$ cat config.mk
export PLATFORM = asap7
export DESIGN_NAME = alu_li_sequencer_flat
export DESIGN_NICKNAME = d
export VERILOG_FILES = /design/src/rtl/alu_li_sequencer_if.sv /design/src/rtl/alu_li_sequencer.sv /design/src/flat_wrapper.sv
export SDC_FILE = /design/constraint.sdc
export NUM_CORES = 1
export LEC_CHECK = 0
export BUFFER_PORTS_ARGS = -buffer_cell BUFx2_ASAP7_75t_R
export CORE_ASPECT_RATIO = 1.5
export CORE_MARGIN = 1
export CORE_UTILIZATION = 40
export CORNER = TC
export CTS_BUF_LIST = BUFx8_ASAP7_75t_R
export DETAILED_ROUTE_END_ITERATION = 8
export PLACE_DENSITY = 0.66
export SYNTH_ARGS = -nofsm -noshare
export SYNTH_HDL_FRONTEND = slang
export SYNTH_SLANG_ARGS = --single-unit
$ cat constraint.sdc
# times in ps, capacitances in fF
create_clock -name clk -period 670 [get_ports clk]
set_clock_uncertainty 5 [all_clocks]
set_input_delay 33.5 -clock clk [delete_from_list [all_inputs] [get_ports clk]]
set_output_delay 33.5 -clock clk [all_outputs]
set_load 5 [all_outputs]
$ cat src/rtl/alu_li_sequencer_if.sv
// Shared ALU op encoding and the load-constant request channel
// (valid/ready handshake) for the ALU_LI sequencer.
package alu_li_pkg;
  typedef enum logic [3:0] {
    ALU_CL  = 4'h0,
    ALU_ADD = 4'h1,
    ALU_SUB = 4'h2,
    ALU_AND = 4'h3,
    ALU_OR  = 4'h4,
    ALU_XOR = 4'h5,
    ALU_LI  = 4'h6
  } alu_op_e;
endpackage

interface alu_li_req_if #(
  parameter int DATA_W = 16
);
  logic              req_valid;
  logic              req_ready;
  logic [DATA_W-1:0] req_imm;
  logic [DATA_W-1:0] req_base;
  logic [3:0]        req_mask;

  modport master (
    output req_valid,
    output req_imm,
    output req_base,
    output req_mask,
    input  req_ready
  );

  modport slave (
    input  req_valid,
    input  req_imm,
    input  req_base,
    input  req_mask,
    output req_ready
  );
endinterface

$ cat src/rtl/alu_li_sequencer.sv
// Builds a 16-bit constant one nibble per cycle through the shared
// execute ALU using ALU_LI, then reports it with a done pulse.
module alu_li_sequencer
  import alu_li_pkg::*;
#(
  parameter int DATA_W = 16
) (
  input  logic              clk,
  input  logic              n_rst,
  input  logic              flush,
  alu_li_req_if.slave       req,
  output alu_op_e           alu_op,
  output logic [DATA_W-1:0] alu_op0,
  output logic [DATA_W-1:0] alu_op1,
  input  logic [DATA_W-1:0] alu_result,
  output logic              busy,
  output logic              done_valid,
  output logic [DATA_W-1:0] done_value
);

  typedef enum logic [1:0] {
    IDLE = 2'd0,
    STEP = 2'd1,
    DONE = 2'd2
  } state_e;

  state_e            state_q, state_d;
  logic [DATA_W-1:0] acc_q, acc_d;
  logic [DATA_W-1:0] imm_q, imm_d;
  logic [3:0]        mask_q, mask_d;
  logic [1:0]        idx_q, idx_d;
  logic [DATA_W-1:0] dval_q, dval_d;

  logic [3:0]        mask_rest;
  logic [3:0]        nib;

  function automatic logic [1:0] low_bit(
    input logic [3:0] m
  );
    logic [1:0] r;
    r = 2'd3;
    if (m[0])      r = 2'd0;
    else if (m[1]) r = 2'd1;
    else if (m[2]) r = 2'd2;
    return r;
  endfunction

  // Nibbles are issued in ascending order, so every bit left
  // after clearing idx lies above it.
  assign mask_rest = mask_q & ~(4'b0001 << idx_q);
  assign nib       = imm_q[{idx_q, 2'b00} +: 4];

  always_comb begin
    state_d       = state_q;
    acc_d         = acc_q;
    imm_d         = imm_q;
    mask_d        = mask_q;
    idx_d         = idx_q;
    dval_d        = dval_q;
    alu_op        = ALU_CL;
    alu_op0       = '0;
    alu_op1       = '0;
    req.req_ready = 1'b0;
    done_valid    = 1'b0;
    unique case (state_q)
      IDLE: begin
        req.req_ready = ~flush;
        if (req.req_valid && !flush) begin
          acc_d  = req.req_base;
          imm_d  = req.req_imm;
          mask_d = req.req_mask;
          if (req.req_mask != 4'b0) begin
            idx_d   = low_bit(req.req_mask);
            state_d = STEP;
          end else begin
            state_d = DONE;
          end
        end
      end
      STEP: begin
        alu_op  = ALU_LI;
        alu_op0 = acc_q;
        alu_op1 = {{(DATA_W-6){1'b0}}, idx_q, nib};
        acc_d   = alu_result;
        mask_d  = mask_rest;
        idx_d   = low_bit(mask_rest);
        if (mask_rest == 4'b0) state_d = DONE;
        if (flush)             state_d = IDLE;
      end
      DONE: begin
        done_valid = ~flush;
        if (!flush) dval_d = acc_q;
        state_d = IDLE;
      end
      default: state_d = IDLE;
    endcase
  end

  always_ff @(posedge clk or negedge n_rst) begin
    if (!n_rst) begin
      state_q <= IDLE;
      acc_q   <= '0;
      imm_q   <= '0;
      mask_q  <= '0;
      idx_q   <= '0;
      dval_q  <= '0;
    end else begin
      state_q <= state_d;
      acc_q   <= acc_d;
      imm_q   <= imm_d;
      mask_q  <= mask_d;
      idx_q   <= idx_d;
      dval_q  <= dval_d;
    end
  end

  assign busy       = (state_q != IDLE);
  assign done_value = (state_q == DONE) ? acc_q : dval_q;

endmodule
$ cat src/flat_wrapper.sv
// flat-port wrapper written by rule: the top's interface ports become plain ports
module alu_li_sequencer_flat import alu_li_pkg::*;
#(
  parameter int DATA_W = 16
)
  (clk, n_rst, flush, alu_op, alu_op0, alu_op1, alu_result, busy, done_valid, done_value, req_req_valid, req_req_imm, req_req_base, req_req_mask, req_req_ready);
  alu_li_req_if #(.DATA_W(DATA_W)) req_i ();
  input  logic clk;
  input  logic n_rst;
  input  logic flush;
  output alu_op_e alu_op;
  output logic [DATA_W-1:0] alu_op0;
  output logic [DATA_W-1:0] alu_op1;
  input  logic [DATA_W-1:0] alu_result;
  output logic busy;
  output logic done_valid;
  output logic [DATA_W-1:0] done_value;
  input wire logic [$bits(req_i.req_valid)-1:0] req_req_valid;
  input wire logic [$bits(req_i.req_imm)-1:0] req_req_imm;
  input wire logic [$bits(req_i.req_base)-1:0] req_req_base;
  input wire logic [$bits(req_i.req_mask)-1:0] req_req_mask;
  output wire logic [$bits(req_i.req_ready)-1:0] req_req_ready;
  assign req_i.req_valid = req_req_valid;
  assign req_i.req_imm = req_req_imm;
  assign req_i.req_base = req_req_base;
  assign req_i.req_mask = req_req_mask;
  assign req_req_ready = req_i.req_ready;
  alu_li_sequencer #(.DATA_W(DATA_W)) u_core (.clk(clk), .n_rst(n_rst), .flush(flush), .req(req_i), .alu_op(alu_op), .alu_op0(alu_op0), .alu_op1(alu_op1), .alu_result(alu_result), .busy(busy), .done_valid(done_valid), .done_value(done_value));
endmodule
$ cat asap7_excerpts/config.mk
# From asap7/config.mk (excerpt)
# The design's config.mk overrides what is set with ?=.
export DONT_USE_CELLS          = *x1p*_ASAP7* *xp*_ASAP7*
export DONT_USE_CELLS          += SDF* ICG*
export IO_PLACER_H             ?= M4
export IO_PLACER_V             ?= M5
export MIN_ROUTING_LAYER       ?= M2
export MIN_CLK_ROUTING_LAYER   ?= M4
export MAX_ROUTING_LAYER       ?= M7
$ cat asap7_excerpts/tech.lef
# From asap7/lef/asap7_tech_1x_201209.lef (excerpt)
LAYER M1
  TYPE ROUTING ;
  DIRECTION VERTICAL ;
  PITCH 0.036 ;
  WIDTH 0.018 ;
END M1
LAYER M2
  TYPE ROUTING ;
  DIRECTION HORIZONTAL ;
  WIDTH 0.018 ;
  PITCH 0.045 0.036 ;
END M2
LAYER M3
  TYPE ROUTING ;
  DIRECTION VERTICAL ;
  PITCH 0.036 ;
  WIDTH 0.018 ;
END M3
LAYER M4
  TYPE ROUTING ;
  DIRECTION HORIZONTAL ;
  PITCH 0.048 ;
  WIDTH 0.024 ;
END M4
LAYER M5
  TYPE ROUTING ;
  DIRECTION VERTICAL ;
  PITCH 0.048 ;
  WIDTH 0.024 ;
END M5
LAYER M6
  TYPE ROUTING ;
  DIRECTION HORIZONTAL ;
  PITCH 0.064 ;
  WIDTH 0.032 ;
END M6
LAYER M7
  TYPE ROUTING ;
  DIRECTION VERTICAL ;
  PITCH 0.064 ;
  WIDTH 0.032 ;
  TYPE ROUTING ;
  DIRECTION VERTICAL ;
END M7
# From asap7/lef/asap7sc7p5t_28_R_1x_220121a.lef (excerpt)
SITE asap7sc7p5t
  CLASS CORE ;
  SIZE 0.054 BY 0.270 ;
END asap7sc7p5t
$ cat asap7_excerpts/setRC.tcl
# From asap7/setRC.tcl (excerpt)
# Resistance in kohm and capacitance in fF, per um of wire. Final timing uses extracted values instead.
set_layer_rc -layer M2 -resistance 4.62311E-02 -capacitance 1.84542E-01
set_layer_rc -layer M3 -resistance 3.63251E-02 -capacitance 1.53955E-01
set_layer_rc -layer M4 -resistance 2.03083E-02 -capacitance 1.89434E-01
set_layer_rc -layer M5 -resistance 1.93005E-02 -capacitance 1.71593E-01
set_layer_rc -layer M6 -resistance 1.18619E-02 -capacitance 1.76146E-01
set_layer_rc -layer M7 -resistance 1.25311E-02 -capacitance 1.47030E-01
set_wire_rc -signal -resistance 3.23151E-02 -capacitance 1.73323E-01
set_wire_rc -clock -resistance 5.13971E-02 -capacitance 1.44549E-01
$ cat asap7_excerpts/cells.lib
/* Parts of the Liberty data used for synthesis and timing (excerpt, values as in the source). It
   holds, for a selection of cell families, the type with the most instances after synthesis of the
   first run. It also covers part of the worst setup path after synthesis of the first run. Delay
   tables are given for some arcs of that path. The other tables are samples, cut to their first
   index points. All files have the units and conditions of the first. Everything else is left out.
   */
/* asap7/lib/NLDM/asap7sc7p5t_AO_RVT_TT_nldm_211120.lib.gz */
library (asap7sc7p5t_AO_RVT_TT_nldm_211120) {
  delay_model : table_lookup;
  capacitive_load_unit (1,ff);
  leakage_power_unit : "1pW";
  time_unit : "1ps";
  voltage_unit : "1V";
  nom_temperature : 25;
  nom_voltage : 0.7;
  operating_conditions (PVT_0P7V_25C) {
    process : 1;
    temperature : 25;
    voltage : 0.7;
  }
  power_lut_template (power_template_7x7_x1) {
    variable_1 : input_transition_time;
    variable_2 : total_output_net_capacitance;
  }
  cell (AOI21x1_ASAP7_75t_R) {
    area : 0.11664;
    leakage_power () {
      value : 126.959;
    }
    pin (Y) {
      direction : output;
      function : "(!A1 * !B) + (!A2 * !B)";
      internal_power () {
        related_pin : "B";
        when : "(!A1 * !A2)";
        rise_power (power_template_7x7_x1) {
          index_1 ("5, 10");
          index_2 ("0.36, 0.72, 1.44");
          values ( \
            "0.253657, 0.257604, 0.26242", \
            "0.247912, 0.252821, 0.257262" \
          );
        }
      }
    }
    pin (A1) {
      direction : input;
      capacitance : 1.11252;
    }
    pin (A2) {
      direction : input;
      capacitance : 0.963289;
    }
    pin (B) {
      direction : input;
      capacitance : 1.13437;
    }
  }
}
/* asap7/lib/NLDM/asap7sc7p5t_INVBUF_RVT_TT_nldm_220122.lib.gz */
library (asap7sc7p5t_INVBUF_RVT_TT_nldm_211120) {
  lu_table_template (delay_template_7x7_x1) {
    variable_1 : input_net_transition;
    variable_2 : total_output_net_capacitance;
  }
  cell (BUFx2_ASAP7_75t_R) {
    area : 0.0729;
    pin (Y) {
      direction : output;
      function : "A";
      timing () {
        related_pin : "A";
        timing_sense : positive_unate;
        timing_type : combinational;
        cell_rise (delay_template_7x7_x1) {
          index_1 ("5, 10, 20, 40, 80, 160, 320");
          index_2 ("1.44, 2.88, 5.76, 11.52, 23.04, 46.08, 92.16");
          values ( \
            "17.1391, 20.4947, 26.5415, 38.1179, 60.9729, 106.576, 197.685", \
            "18.9382, 22.2233, 28.3809, 39.8884, 62.7182, 108.327, 199.436", \
            "22.2077, 25.515, 31.5351, 43.0399, 65.9169, 111.526, 202.637", \
            "27.6291, 31.04, 37.1229, 48.6769, 71.4952, 117.088, 208.215", \
            "34.9755, 38.488, 44.615, 56.2311, 79.1033, 124.755, 215.846", \
            "44.65, 48.4698, 54.6971, 66.3408, 89.2373, 135.164, 226.117", \
            "56.8816, 61.3067, 67.9985, 79.7046, 102.412, 148.057, 239.265" \
          );
        }
      }
    }
    pin (A) {
      direction : input;
      capacitance : 0.534279;
    }
  }
}
/* asap7/lib/NLDM/asap7sc7p5t_SEQ_RVT_TT_nldm_220123.lib */
library (asap7sc7p5t_SEQ_RVT_TT_nldm_220123) {
  lu_table_template (delay_template_7x7) {
    variable_1 : input_net_transition;
    variable_2 : total_output_net_capacitance;
  }
  power_lut_template (passive_power_template_7x1) {
    variable_1 : input_transition_time;
  }
  cell (DFFASRHQNx1_ASAP7_75t_R) {
    area : 0.37908;
    leakage_power () {
      value : 288.555;
    }
    pin (QN) {
      direction : output;
      function : "IQN";
      timing () {
        related_pin : "CLK";
        timing_sense : non_unate;
        timing_type : rising_edge;
        cell_rise (delay_template_7x7) {
          index_1 ("5, 10, 20, 40, 80, 160, 320");
          index_2 ("0.72, 1.44, 2.88, 5.76, 11.52, 23.04, 46.08");
          values ( \
            "51.286, 56.4726, 65.0016, 79.1087, 103.387, 149.391, 240.437", \
            "53.0107, 58.1956, 66.7304, 80.8384, 105.117, 151.12, 242.151", \
            "56.3661, 61.5683, 70.0939, 84.197, 108.496, 154.343, 245.679", \
            "61.9452, 67.1315, 75.668, 89.7751, 114.05, 160.054, 251.087", \
            "69.8395, 75.034, 83.5705, 97.6775, 121.97, 167.944, 259.157", \
            "80.5917, 85.7686, 94.3048, 108.414, 132.658, 178.637, 269.669", \
            "94.6007, 99.7828, 108.309, 122.414, 146.703, 192.672, 283.54" \
          );
        }
      }
    }
    pin (CLK) {
      direction : input;
      capacitance : 0.462899;
      internal_power () {
        when : "(!D * !RESETN * !SETN * !QN)";
        rise_power (passive_power_template_7x1) {
          index_1 ("5, 10");
          values ( \
            "0.267014, 0.264108" \
          );
        }
      }
    }
    pin (D) {
      direction : input;
      capacitance : 0.561679;
    }
    pin (RESETN) {
      direction : input;
      capacitance : 0.73979;
    }
    pin (SETN) {
      direction : input;
      capacitance : 1.07945;
    }
    ff (IQN,IQNN) {
      clear : "!SETN";
      clocked_on : "CLK";
      next_state : "!D";
      preset : "!RESETN";
    }
  }
}
/* asap7/lib/NLDM/asap7sc7p5t_SIMPLE_RVT_TT_nldm_211120.lib.gz */
library (asap7sc7p5t_SIMPLE_RVT_TT_nldm_211120) {
  cell (AND3x1_ASAP7_75t_R) {
    area : 0.08748;
    leakage_power () {
      value : 100.76;
    }
    pin (Y) {
      direction : output;
      function : "(A * B * C)";
    }
    pin (A) {
      direction : input;
      capacitance : 0.589755;
    }
    pin (B) {
      direction : input;
      capacitance : 0.553015;
    }
    pin (C) {
      direction : input;
      capacitance : 0.55229;
    }
  }
  cell (NAND2x1_ASAP7_75t_R) {
    area : 0.08748;
    leakage_power () {
      value : 91.2355;
    }
    pin (Y) {
      direction : output;
      function : "(!A) + (!B)";
    }
    pin (A) {
      direction : input;
      capacitance : 0.990183;
    }
    pin (B) {
      direction : input;
      capacitance : 0.990331;
    }
  }
}
Cells and area after synthesis of the first run, for the excerpt's cell types
{"cell": "DFFASRHQNx1", "n": 56, "area_um2": 21.228}
{"cell": "AND3x1", "n": 38, "area_um2": 3.324}
{"cell": "NAND2x1", "n": 35, "area_um2": 3.062}
{"cell": "AOI21x1", "n": 33, "area_um2": 3.849}
{"cell": "BUFx2", "n": 29, "area_um2": 2.114}
{"cell": "other types (31)", "n": 168, "area_um2": 15.790}
{"cell": "all cells", "n": 359, "area_um2": 49.368}

Cell delays on the worst setup path before layout of the first run
Ideal clock, no wire load.
{"block": "synth_path_start", "path_kind": "register to output", "launch_clk_at_ps": 0.0}
{"cell": "DFFASRHQNx1", "pins": "CLK to QN", "edges": "rise to rise", "input_transition_ps": 0.0, "fanout": 5, "load_fF": 5.75, "cell_delay_ps": 77.3}
{"cell": "INVx3", "pins": "A to Y", "edges": "rise to fall", "input_transition_ps": 63.1, "fanout": 6, "load_fF": 4.55, "cell_delay_ps": 21.1}
{"cell": "NAND2x2", "pins": "A to Y", "edges": "fall to rise", "input_transition_ps": 23.9, "fanout": 8, "load_fF": 5.51, "cell_delay_ps": 25.5}
{"cell": "BUFx2", "pins": "A to Y", "edges": "rise to rise", "input_transition_ps": 33.0, "fanout": 10, "load_fF": 8.44, "cell_delay_ps": 40.5}
{"cell": "BUFx3", "pins": "A to Y", "edges": "rise to rise", "input_transition_ps": 40.7, "fanout": 10, "load_fF": 10.17, "cell_delay_ps": 38.5}
{"cell": "NOR2x1", "pins": "B to Y", "edges": "rise to fall", "input_transition_ps": 34.1, "fanout": 1, "load_fF": 5.00, "cell_delay_ps": 31.7}
{"block": "synth_capture", "arrival_ps": 234.6, "required_time_ps": 631.5, "setup_slack_ps": 396.9}

==> results of run 1 <==
-- cells in the final DEF (no fill, tap or decap), types with 2 or more instances in the layout --
| cell type | synthesis | final |
|---|---|---|
| OA21x2 | 31 | 31 |
| BUFx8 | 0 | 5 |
| INVx1 | 17 | 17 |
| OAI21x1 | 2 | 2 |
| AO221x1 | 2 | 2 |
| TIEHIx1 | 1 | 56 |
| AND3x1 | 38 | 38 |
| NOR2x1 | 16 | 16 |
| AO21x1 | 29 | 29 |
| AND2x2 | 26 | 26 |
| OA211x2 | 10 | 10 |
| AND2x4 | 2 | 2 |
| DFFASRHQNx1 | 56 | 56 |
| AO21x2 | 3 | 3 |
| TIELOx1 | 1 | 12 |
| OA22x2 | 2 | 2 |
| AOI211x1 | 2 | 2 |
| INVx4 | 1 | 2 |
| NAND2x2 | 3 | 3 |
| NAND2x1 | 35 | 35 |
| BUFx2 | 29 | 115 |
| AOI21x1 | 33 | 33 |
| INVx2 | 2 | 3 |
-- flip-flops by register name, summed over array words and instances, names as in the netlist --
name            cells
u_core.acc_q       16
u_core.idx_q        2
u_core.imm_q       16
u_core.dval_q      16
u_core.state_q      2
u_core.mask_q       4
-- layout make-up --
cell class,count,area [sq um],share of cell area [%]
Multi-Input combinational cell,244,24.2,39.1
Sequential cell,56,21.2,34.4
Timing Repair Buffer,116,8.47,13.7
Tie cell,68,2.97,4.81
Tap cell,100,2.92,4.72
Inverter,21,1.02,1.65
Clock buffer,5,0.875,1.42
Clock inverter,2,0.146,0.236
-- cell families (layout without fill, tap and decap cells) --
group | count (synthesis) | in the layout | synth area share, %
AND/OR/NAND/NOR | 126 | 126 | 23.1
AO/OA/AOI/OAI | 117 | 117 | 25.5
flip-flops | 56 | 56 | 43.0
other | 2 | 68 | 0.177
buffers and inverters | 57 | 144 | 7.89
adder cells (fa/ha/maj) | 1 | 1 | 0.266
-- final timing paths --
kind / to / slack (ps) / depth (start not counted)
setup / recovery: done_value[11] / 170 / 4
hold / removal: u_core.state_q[0] / 14 / 3
setup reg to reg: u_core.mask_q[0] / 241 / 5
hold reg to reg: u_core.dval_q[8] / 55 / 1
max in group asynchronous: u_core.imm_q[11] / 585 / 1
min in group asynchronous: u_core.acc_q[4] / 22 / 1
-- cells in the mapped netlist (all sizes together) --
cell type | number | area (sq um)
AOI22 | 1 | 0.146
TIELO | 1 | 0.0437
AND2 | 28 | 2.57
NAND2 | 38 | 3.50
AOI211 | 2 | 0.350
OR3 | 2 | 0.190
AOI21 | 33 | 3.85
AO22 | 1 | 0.131
TIEHI | 1 | 0.0437
OA22 | 2 | 0.292
OAI21 | 2 | 0.233
OR4 | 1 | 0.102
OA211 | 10 | 1.17
BUF | 36 | 2.87
AND4 | 1 | 0.102
AND3 | 38 | 3.32
OA21 | 31 | 3.16
AO21 | 32 | 2.84
MAJ | 1 | 0.131
AO33 | 1 | 0.146
DFFASRHQN | 56 | 21.2
OR2 | 1 | 0.0875
AO221 | 2 | 0.292
NOR2 | 17 | 1.55
INV | 21 | 1.02
-- through the flow --
| stage | total power, mW | util [%] |
|---|---|---|
| 2_1_floorplan | 0.388 | - |
| 3_3_place_gp | 0.433 | 48.9 |
| 3_5_place_dp | 0.436 | 48.9 |
| 4_1_cts | 0.495 | 50.7 |
| 5_1_grt | 0.512 | 50.8 |
| 6_report | 0.493 | 50.8 |
-- routing by layer --
metal  up-vias  track usage (%)
M4          76             2.37
M1        1439                -
M5           0             3.03
M3         226             17.7
M7           -                0
M2        2061             16.5
M6           0                0
-- critical path, stage by stage, from the launching register on --
cell         delay [ps]
DFFASRHQNx1         154
INVx2                75
NAND2x1             111
AOI21x1              24
BUFx2                34
-- power groups by stage --
| stage | registers (mW) | clock network (mW) | logic, mW |
|---|---|---|---|
| 4_1_cts | 0.206 | 0.0597 | 0.230 |
| 6_report | 0.205 | 0.0590 | 0.228 |
| 2_1_floorplan | 0.193 | 0 | 0.196 |
| 3_5_place_dp | 0.208 | 0 | 0.227 |
| 5_1_grt | 0.209 | 0.0628 | 0.240 |
| 3_3_place_gp | 0.208 | 0 | 0.225 |
-- what timing repair did --
action,4_1_cts,5_1_grt
endpoints found under the hold margin,16,1
setup buffers,0,0
hold buffers,16,1
resized for setup,0,0
==> impl_metrics.json, run 1 <==
{
  "status": "finished, final reports clean",
  "switching_share_pct": 41.9,
  "wl_m2_microns": 373,
  "grt_usage_pct": 8.15,
  "hold_path_startpoint": "flush",
  "wl_microns": 1130,
  "syn_avg_cell_area_sq_um": 0.138,
  "fill_cells": 693,
  "slew_viol_final": 0,
  "setup_viol": 0,
  "cts_made_buffers": 5,
  "cts_root_buf": "BUFx8",
  "vias": 3802,
  "cp_max_fo": 26,
  "cp.required_ps": 632,
  "core_sq_um": 122,
  "place_ws_ps": 228,
  "nets": 568,
  "dr_wl_m3_microns": 581,
  "relSlewSlack_pct": 21.4,
  "fin_crit_sh_pct": 74.7,
  "synthCells": 359,
  "grt_pass1_wl_microns": 1830,
  "final_cell_area_sq_um": 61.8,
  "io_pins": 111,
  "insertion_delay_ps": 50,
  "hold_slack_ps": 13.9,
  "crit_type": "reg2out",
  "drt_iter0_drc": 113,
  "path_clk_slew_ps": 20,
  "irDropWorstVdd_v": 0.00179,
  "place_inst": 588,
  "total_leakage_power_nw": 43.1,
  "route.m4.wl_microns": 98,
  "crit-reg2reg-launch": "u_core.state_q[1]",
  "die_w_microns": 11.1,
  "viasPerCell": 6.21,
  "powerDensity_mw_per_mm2": 7970,
  "drc_errors": 0,
  "grt_max_degree": 57,
  "power_frac_comb_pct": 46.3,
  "p_sw_mw": 0.206,
  "die_h_microns": 15.6,
  "antenna_cells": 0,
  "detail-route-antenna-nets": 0,
  "synth_cell_types": 36,
  "ys_seq_elements": 56,
  "die-area_sq_um": 173,
  "firstDrtPassIters": 3,
  "max_freq_ghz": 2.00,
  "clock_sinks": 56,
  "grt-ovfl-total": 0,
  "dpl_cell_area_sq_um": 59.5,
  "end_kind": "primary output",
  "initial_core_util_pct": 40.6,
  "period_minus_slack_ps": 500,
  "maxCapViolations": 0,
  "clockPowerShare_pct": 12.0,
  "syn2layout_area_growth_pct": 25.2,
  "yosysSeqAreaShare_pct": 43.0,
  "dp_hpwl_microns": 828,
  "hold_path.class": "in2reg",
  "start_kind": "flop",
  "worstMarginPinSlew_ps": 252,
  "row_count": 50,
  "grt_pass1_vias": 3763,
  "wire_per_inst_microns": 1.84,
  "arrival_ps": 462,
  "fin_setup_tns_ps": 0,
  "drive_gt1_share_pct": 40.8,
  "seqPwrFrac_pct": 41.7,
  "numPortBuffers": 98,
  "final_cell_count_no_fill": 612,
  "setup_ws_ps": 170,
  "htreeDepth": 2,
  "cts_buffer_depth": 2,
  "intPower_mw": 0.286,
  "rsz0062_at_grt": "false",
  "cp-startpoint": "u_core.state_q[1]",
  "hold_viol_final": 0,
  "cts_tree": "done",
  "gp_congestion": 0.549,
  "highest_layer": "M5",
  "syn_area_sq_um": 49.4,
  "synth_warnings": 1
}
Note: power is estimated with default switching activity, not from simulation.
==> inputs of run 2 (changes only) <==
--- a/config.mk
+++ b/config.mk
@@ -12,7 +12,7 @@
 export CORNER = TC
 export CTS_BUF_LIST = BUFx8_ASAP7_75t_R
 export DETAILED_ROUTE_END_ITERATION = 8
-export PLACE_DENSITY = 0.66
+export PLACE_DENSITY = 0.68
 export SYNTH_ARGS = -nofsm -noshare
 export SYNTH_HDL_FRONTEND = slang
 export SYNTH_SLANG_ARGS = --single-unit
==> constraint.sdc (replaced) <==
# times in ps, capacitances in fF
create_clock -name clk -period 420 [get_ports clk]
set_clock_uncertainty 5 [all_clocks]
set_input_delay 21 -clock clk [delete_from_list [all_inputs] [get_ports clk]]
set_output_delay 21 -clock clk [all_outputs]
set_load 5 [all_outputs]
==> run 2 against run 1 <==
Sequential share of layout area decreased by 0.49 points. Non-clock buffer count rose by 8. Flip-flop and latch count did not move. Final cell count grew 1.5%. Utilization increased by 0.73 points. Largest power group unchanged.
==> impl_metrics.json, run 2 (synthesis results as in run 1) <==
{
  "cts_buffer_depth": 2,
  "cts_root_buf": "BUFx8",
  "largest_registers": "u_core.acc_q: 16 flops, u_core.dval_q: 16 flops, u_core.imm_q: 16 flops",
  "drc_errors": 0,
  "initial_core_util_pct": 40.6,
  "seqPwrFrac_pct": 39.7,
  "end_kind": "primary output",
  "fin_crit_sh_pct": 94.1,
  "total_leakage_power_nw": 44.5,
  "final_cell_mix": "BUFx2, DFFASRHQNx1, TIEHIx1",
  "setup_viol": 0,
  "layout_commonest_cell": "BUFx2",
  "firstDrtPassIters": 4,
  "cts_made_buffers": 5,
  "cp.required_ps": 394,
  "powerDensity_mw_per_mm2": 12700,
  "die-area_sq_um": 173,
  "htreeDepth": 2,
  "hold_path.class": "in2reg",
  "clock_sinks": 56,
  "crit_family": "buffers and inverters",
  "path_clk_slew_ps": 20,
  "grt_max_degree": 42,
  "power_frac_comb_pct": 47.2,
  "dr_wl_m3_microns": 555,
  "hold_viol_final": 0,
  "start_kind": "flop",
  "switching_share_pct": 41.4,
  "clockPowerShare_pct": 13.1,
  "maxCapViolations": 0,
  "die_w_microns": 11.1,
  "core_sq_um": 122,
  "regArea_sq_um": 21.2,
  "max_freq_ghz": 2.53,
  "grt_usage_pct": 7.78,
  "intPower_mw": 0.467,
  "io_pins": 111,
  "cts_resized": 0,
  "path_cells": "INVx3 -> NAND2x2 -> BUFx3 -> NOR2x1 -> BUFx2",
  "grt-ovfl-total": 0,
  "fill_cells": 701,
  "place_ws_ps": 81.7,
  "crit_type": "reg2out",
  "setup_ws_ps": 24.8,
  "p_sw_mw": 0.330,
  "cpMaxStageDelayCell": "DFFASRHQNx1",
  "crit_buf_inv": 3,
  "slew_viol_final": 0,
  "antenna_cells": 0,
  "grt_pass1_wl_microns": 1740,
  "wl_m2_microns": 376,
  "wl_microns": 1090,
  "grt_pass1_vias": 3618,
  "cts_tree": "done",
  "row_count": 50,
  "period_minus_slack_ps": 395,
  "multiInputGateArea_sq_um": 24.2,
  "nets": 576,
  "viasPerCell": 6.08,
  "arrival_ps": 369,
  "irDropWorstVdd_v": 0.00318,
  "detail-route-antenna-nets": 0,
  "highest_layer": "M5",
  "insertion_delay_ps": 50,
  "rsz0062_at_grt": "false",
  "gp_congestion": 0.537,
  "cp_max_fo": 24,
  "relSlewSlack_pct": 39.5,
  "drt_iter0_drc": 105,
  "slowest_delay_ps": 96,
  "route.m4.wl_microns": 88,
  "vias": 3773,
  "drive_gt1_share_pct": 41.8,
  "syn2layout_area_growth_pct": 27.0,
  "wire_per_inst_microns": 1.76,
  "dp_hpwl_microns": 843,
  "status": "finished, final reports clean",
  "worstMarginPinSlew_ps": 194,
  "numPortBuffers": 98,
  "fin_setup_tns_ps": 0,
  "die_h_microns": 15.6
}
## run 2: final timing paths
kind	from	end	slack (ps)	cells past startpoint
worst max-delay path	u_core.state_q[0]	alu_op0[9]	25	5
worst min-delay path	req_req_imm[4]	u_core.imm_q[4]	1	3
min in group asynchronous	n_rst	u_core.dval_q[1]	11	2
max in group asynchronous	n_rst	u_core.mask_q[0]	293	3
worst min register to register	u_core.idx_q[0]	u_core.idx_q[0]	52	1
worst max register to register	u_core.state_q[0]	u_core.acc_q[7]	79	5
## run 2: cell type report
type	instances	share of cell area, %
clock buffer	6	1.67
clock inverter	2	0.279
inverter	21	1.63
multi-input combinational	244	38.5
sequential	56	33.9
tap	100	4.65
tie	68	4.75
timing repair buffer	124	14.6
## run 2: tightest hold or removal path, delay by kind of cell
| kind | cells | cell delay (ps) |
|---|---|---|
| AO/OA/AOI/OAI | 1 | 19 |
| buffers and inverters | 2 | 32 |
## run 2: power groups by stage
stage / clock network [mW] / registers [mW] / logic, mW
after floorplan: 0 / 0.307 / 0.312
after global placement: 0 / 0.320 / 0.372
after detailed placement: 0 / 0.321 / 0.375
after CTS: 0.106 / 0.316 / 0.379
after global routing: 0.111 / 0.321 / 0.394
final: 0.104 / 0.316 / 0.376
## run 2: through the flow
stage	cells	power, mW	hold slack (ps)	util, %	area [sq um]
after global placement	595	0.692	40.7	49.4	60.1
after global routing	621	0.827	0.0287	51.5	62.7
after floorplan	425	0.620	-5.16	-	52.3
after detailed placement	595	0.696	41.1	49.4	60.1
final	621	0.797	1.22	51.5	62.7
after CTS	621	0.802	0.627	51.5	62.7
## run 2: routing by layer
layer | vias to the layer above | track usage (%)
M1 | 1456 | -
M2 | 2024 | 16.4
M3 | 223 | 15.9
M4 | 70 | 2.16
M5 | 0 | 3.57
M6 | 0 | 0
M7 | - | 0
## run 2: what timing repair did
action | in CTS | in global routing
endpoints found under the hold margin | 28 | 0
setup buffers | 0 | 0
hold buffers | 18 | 0
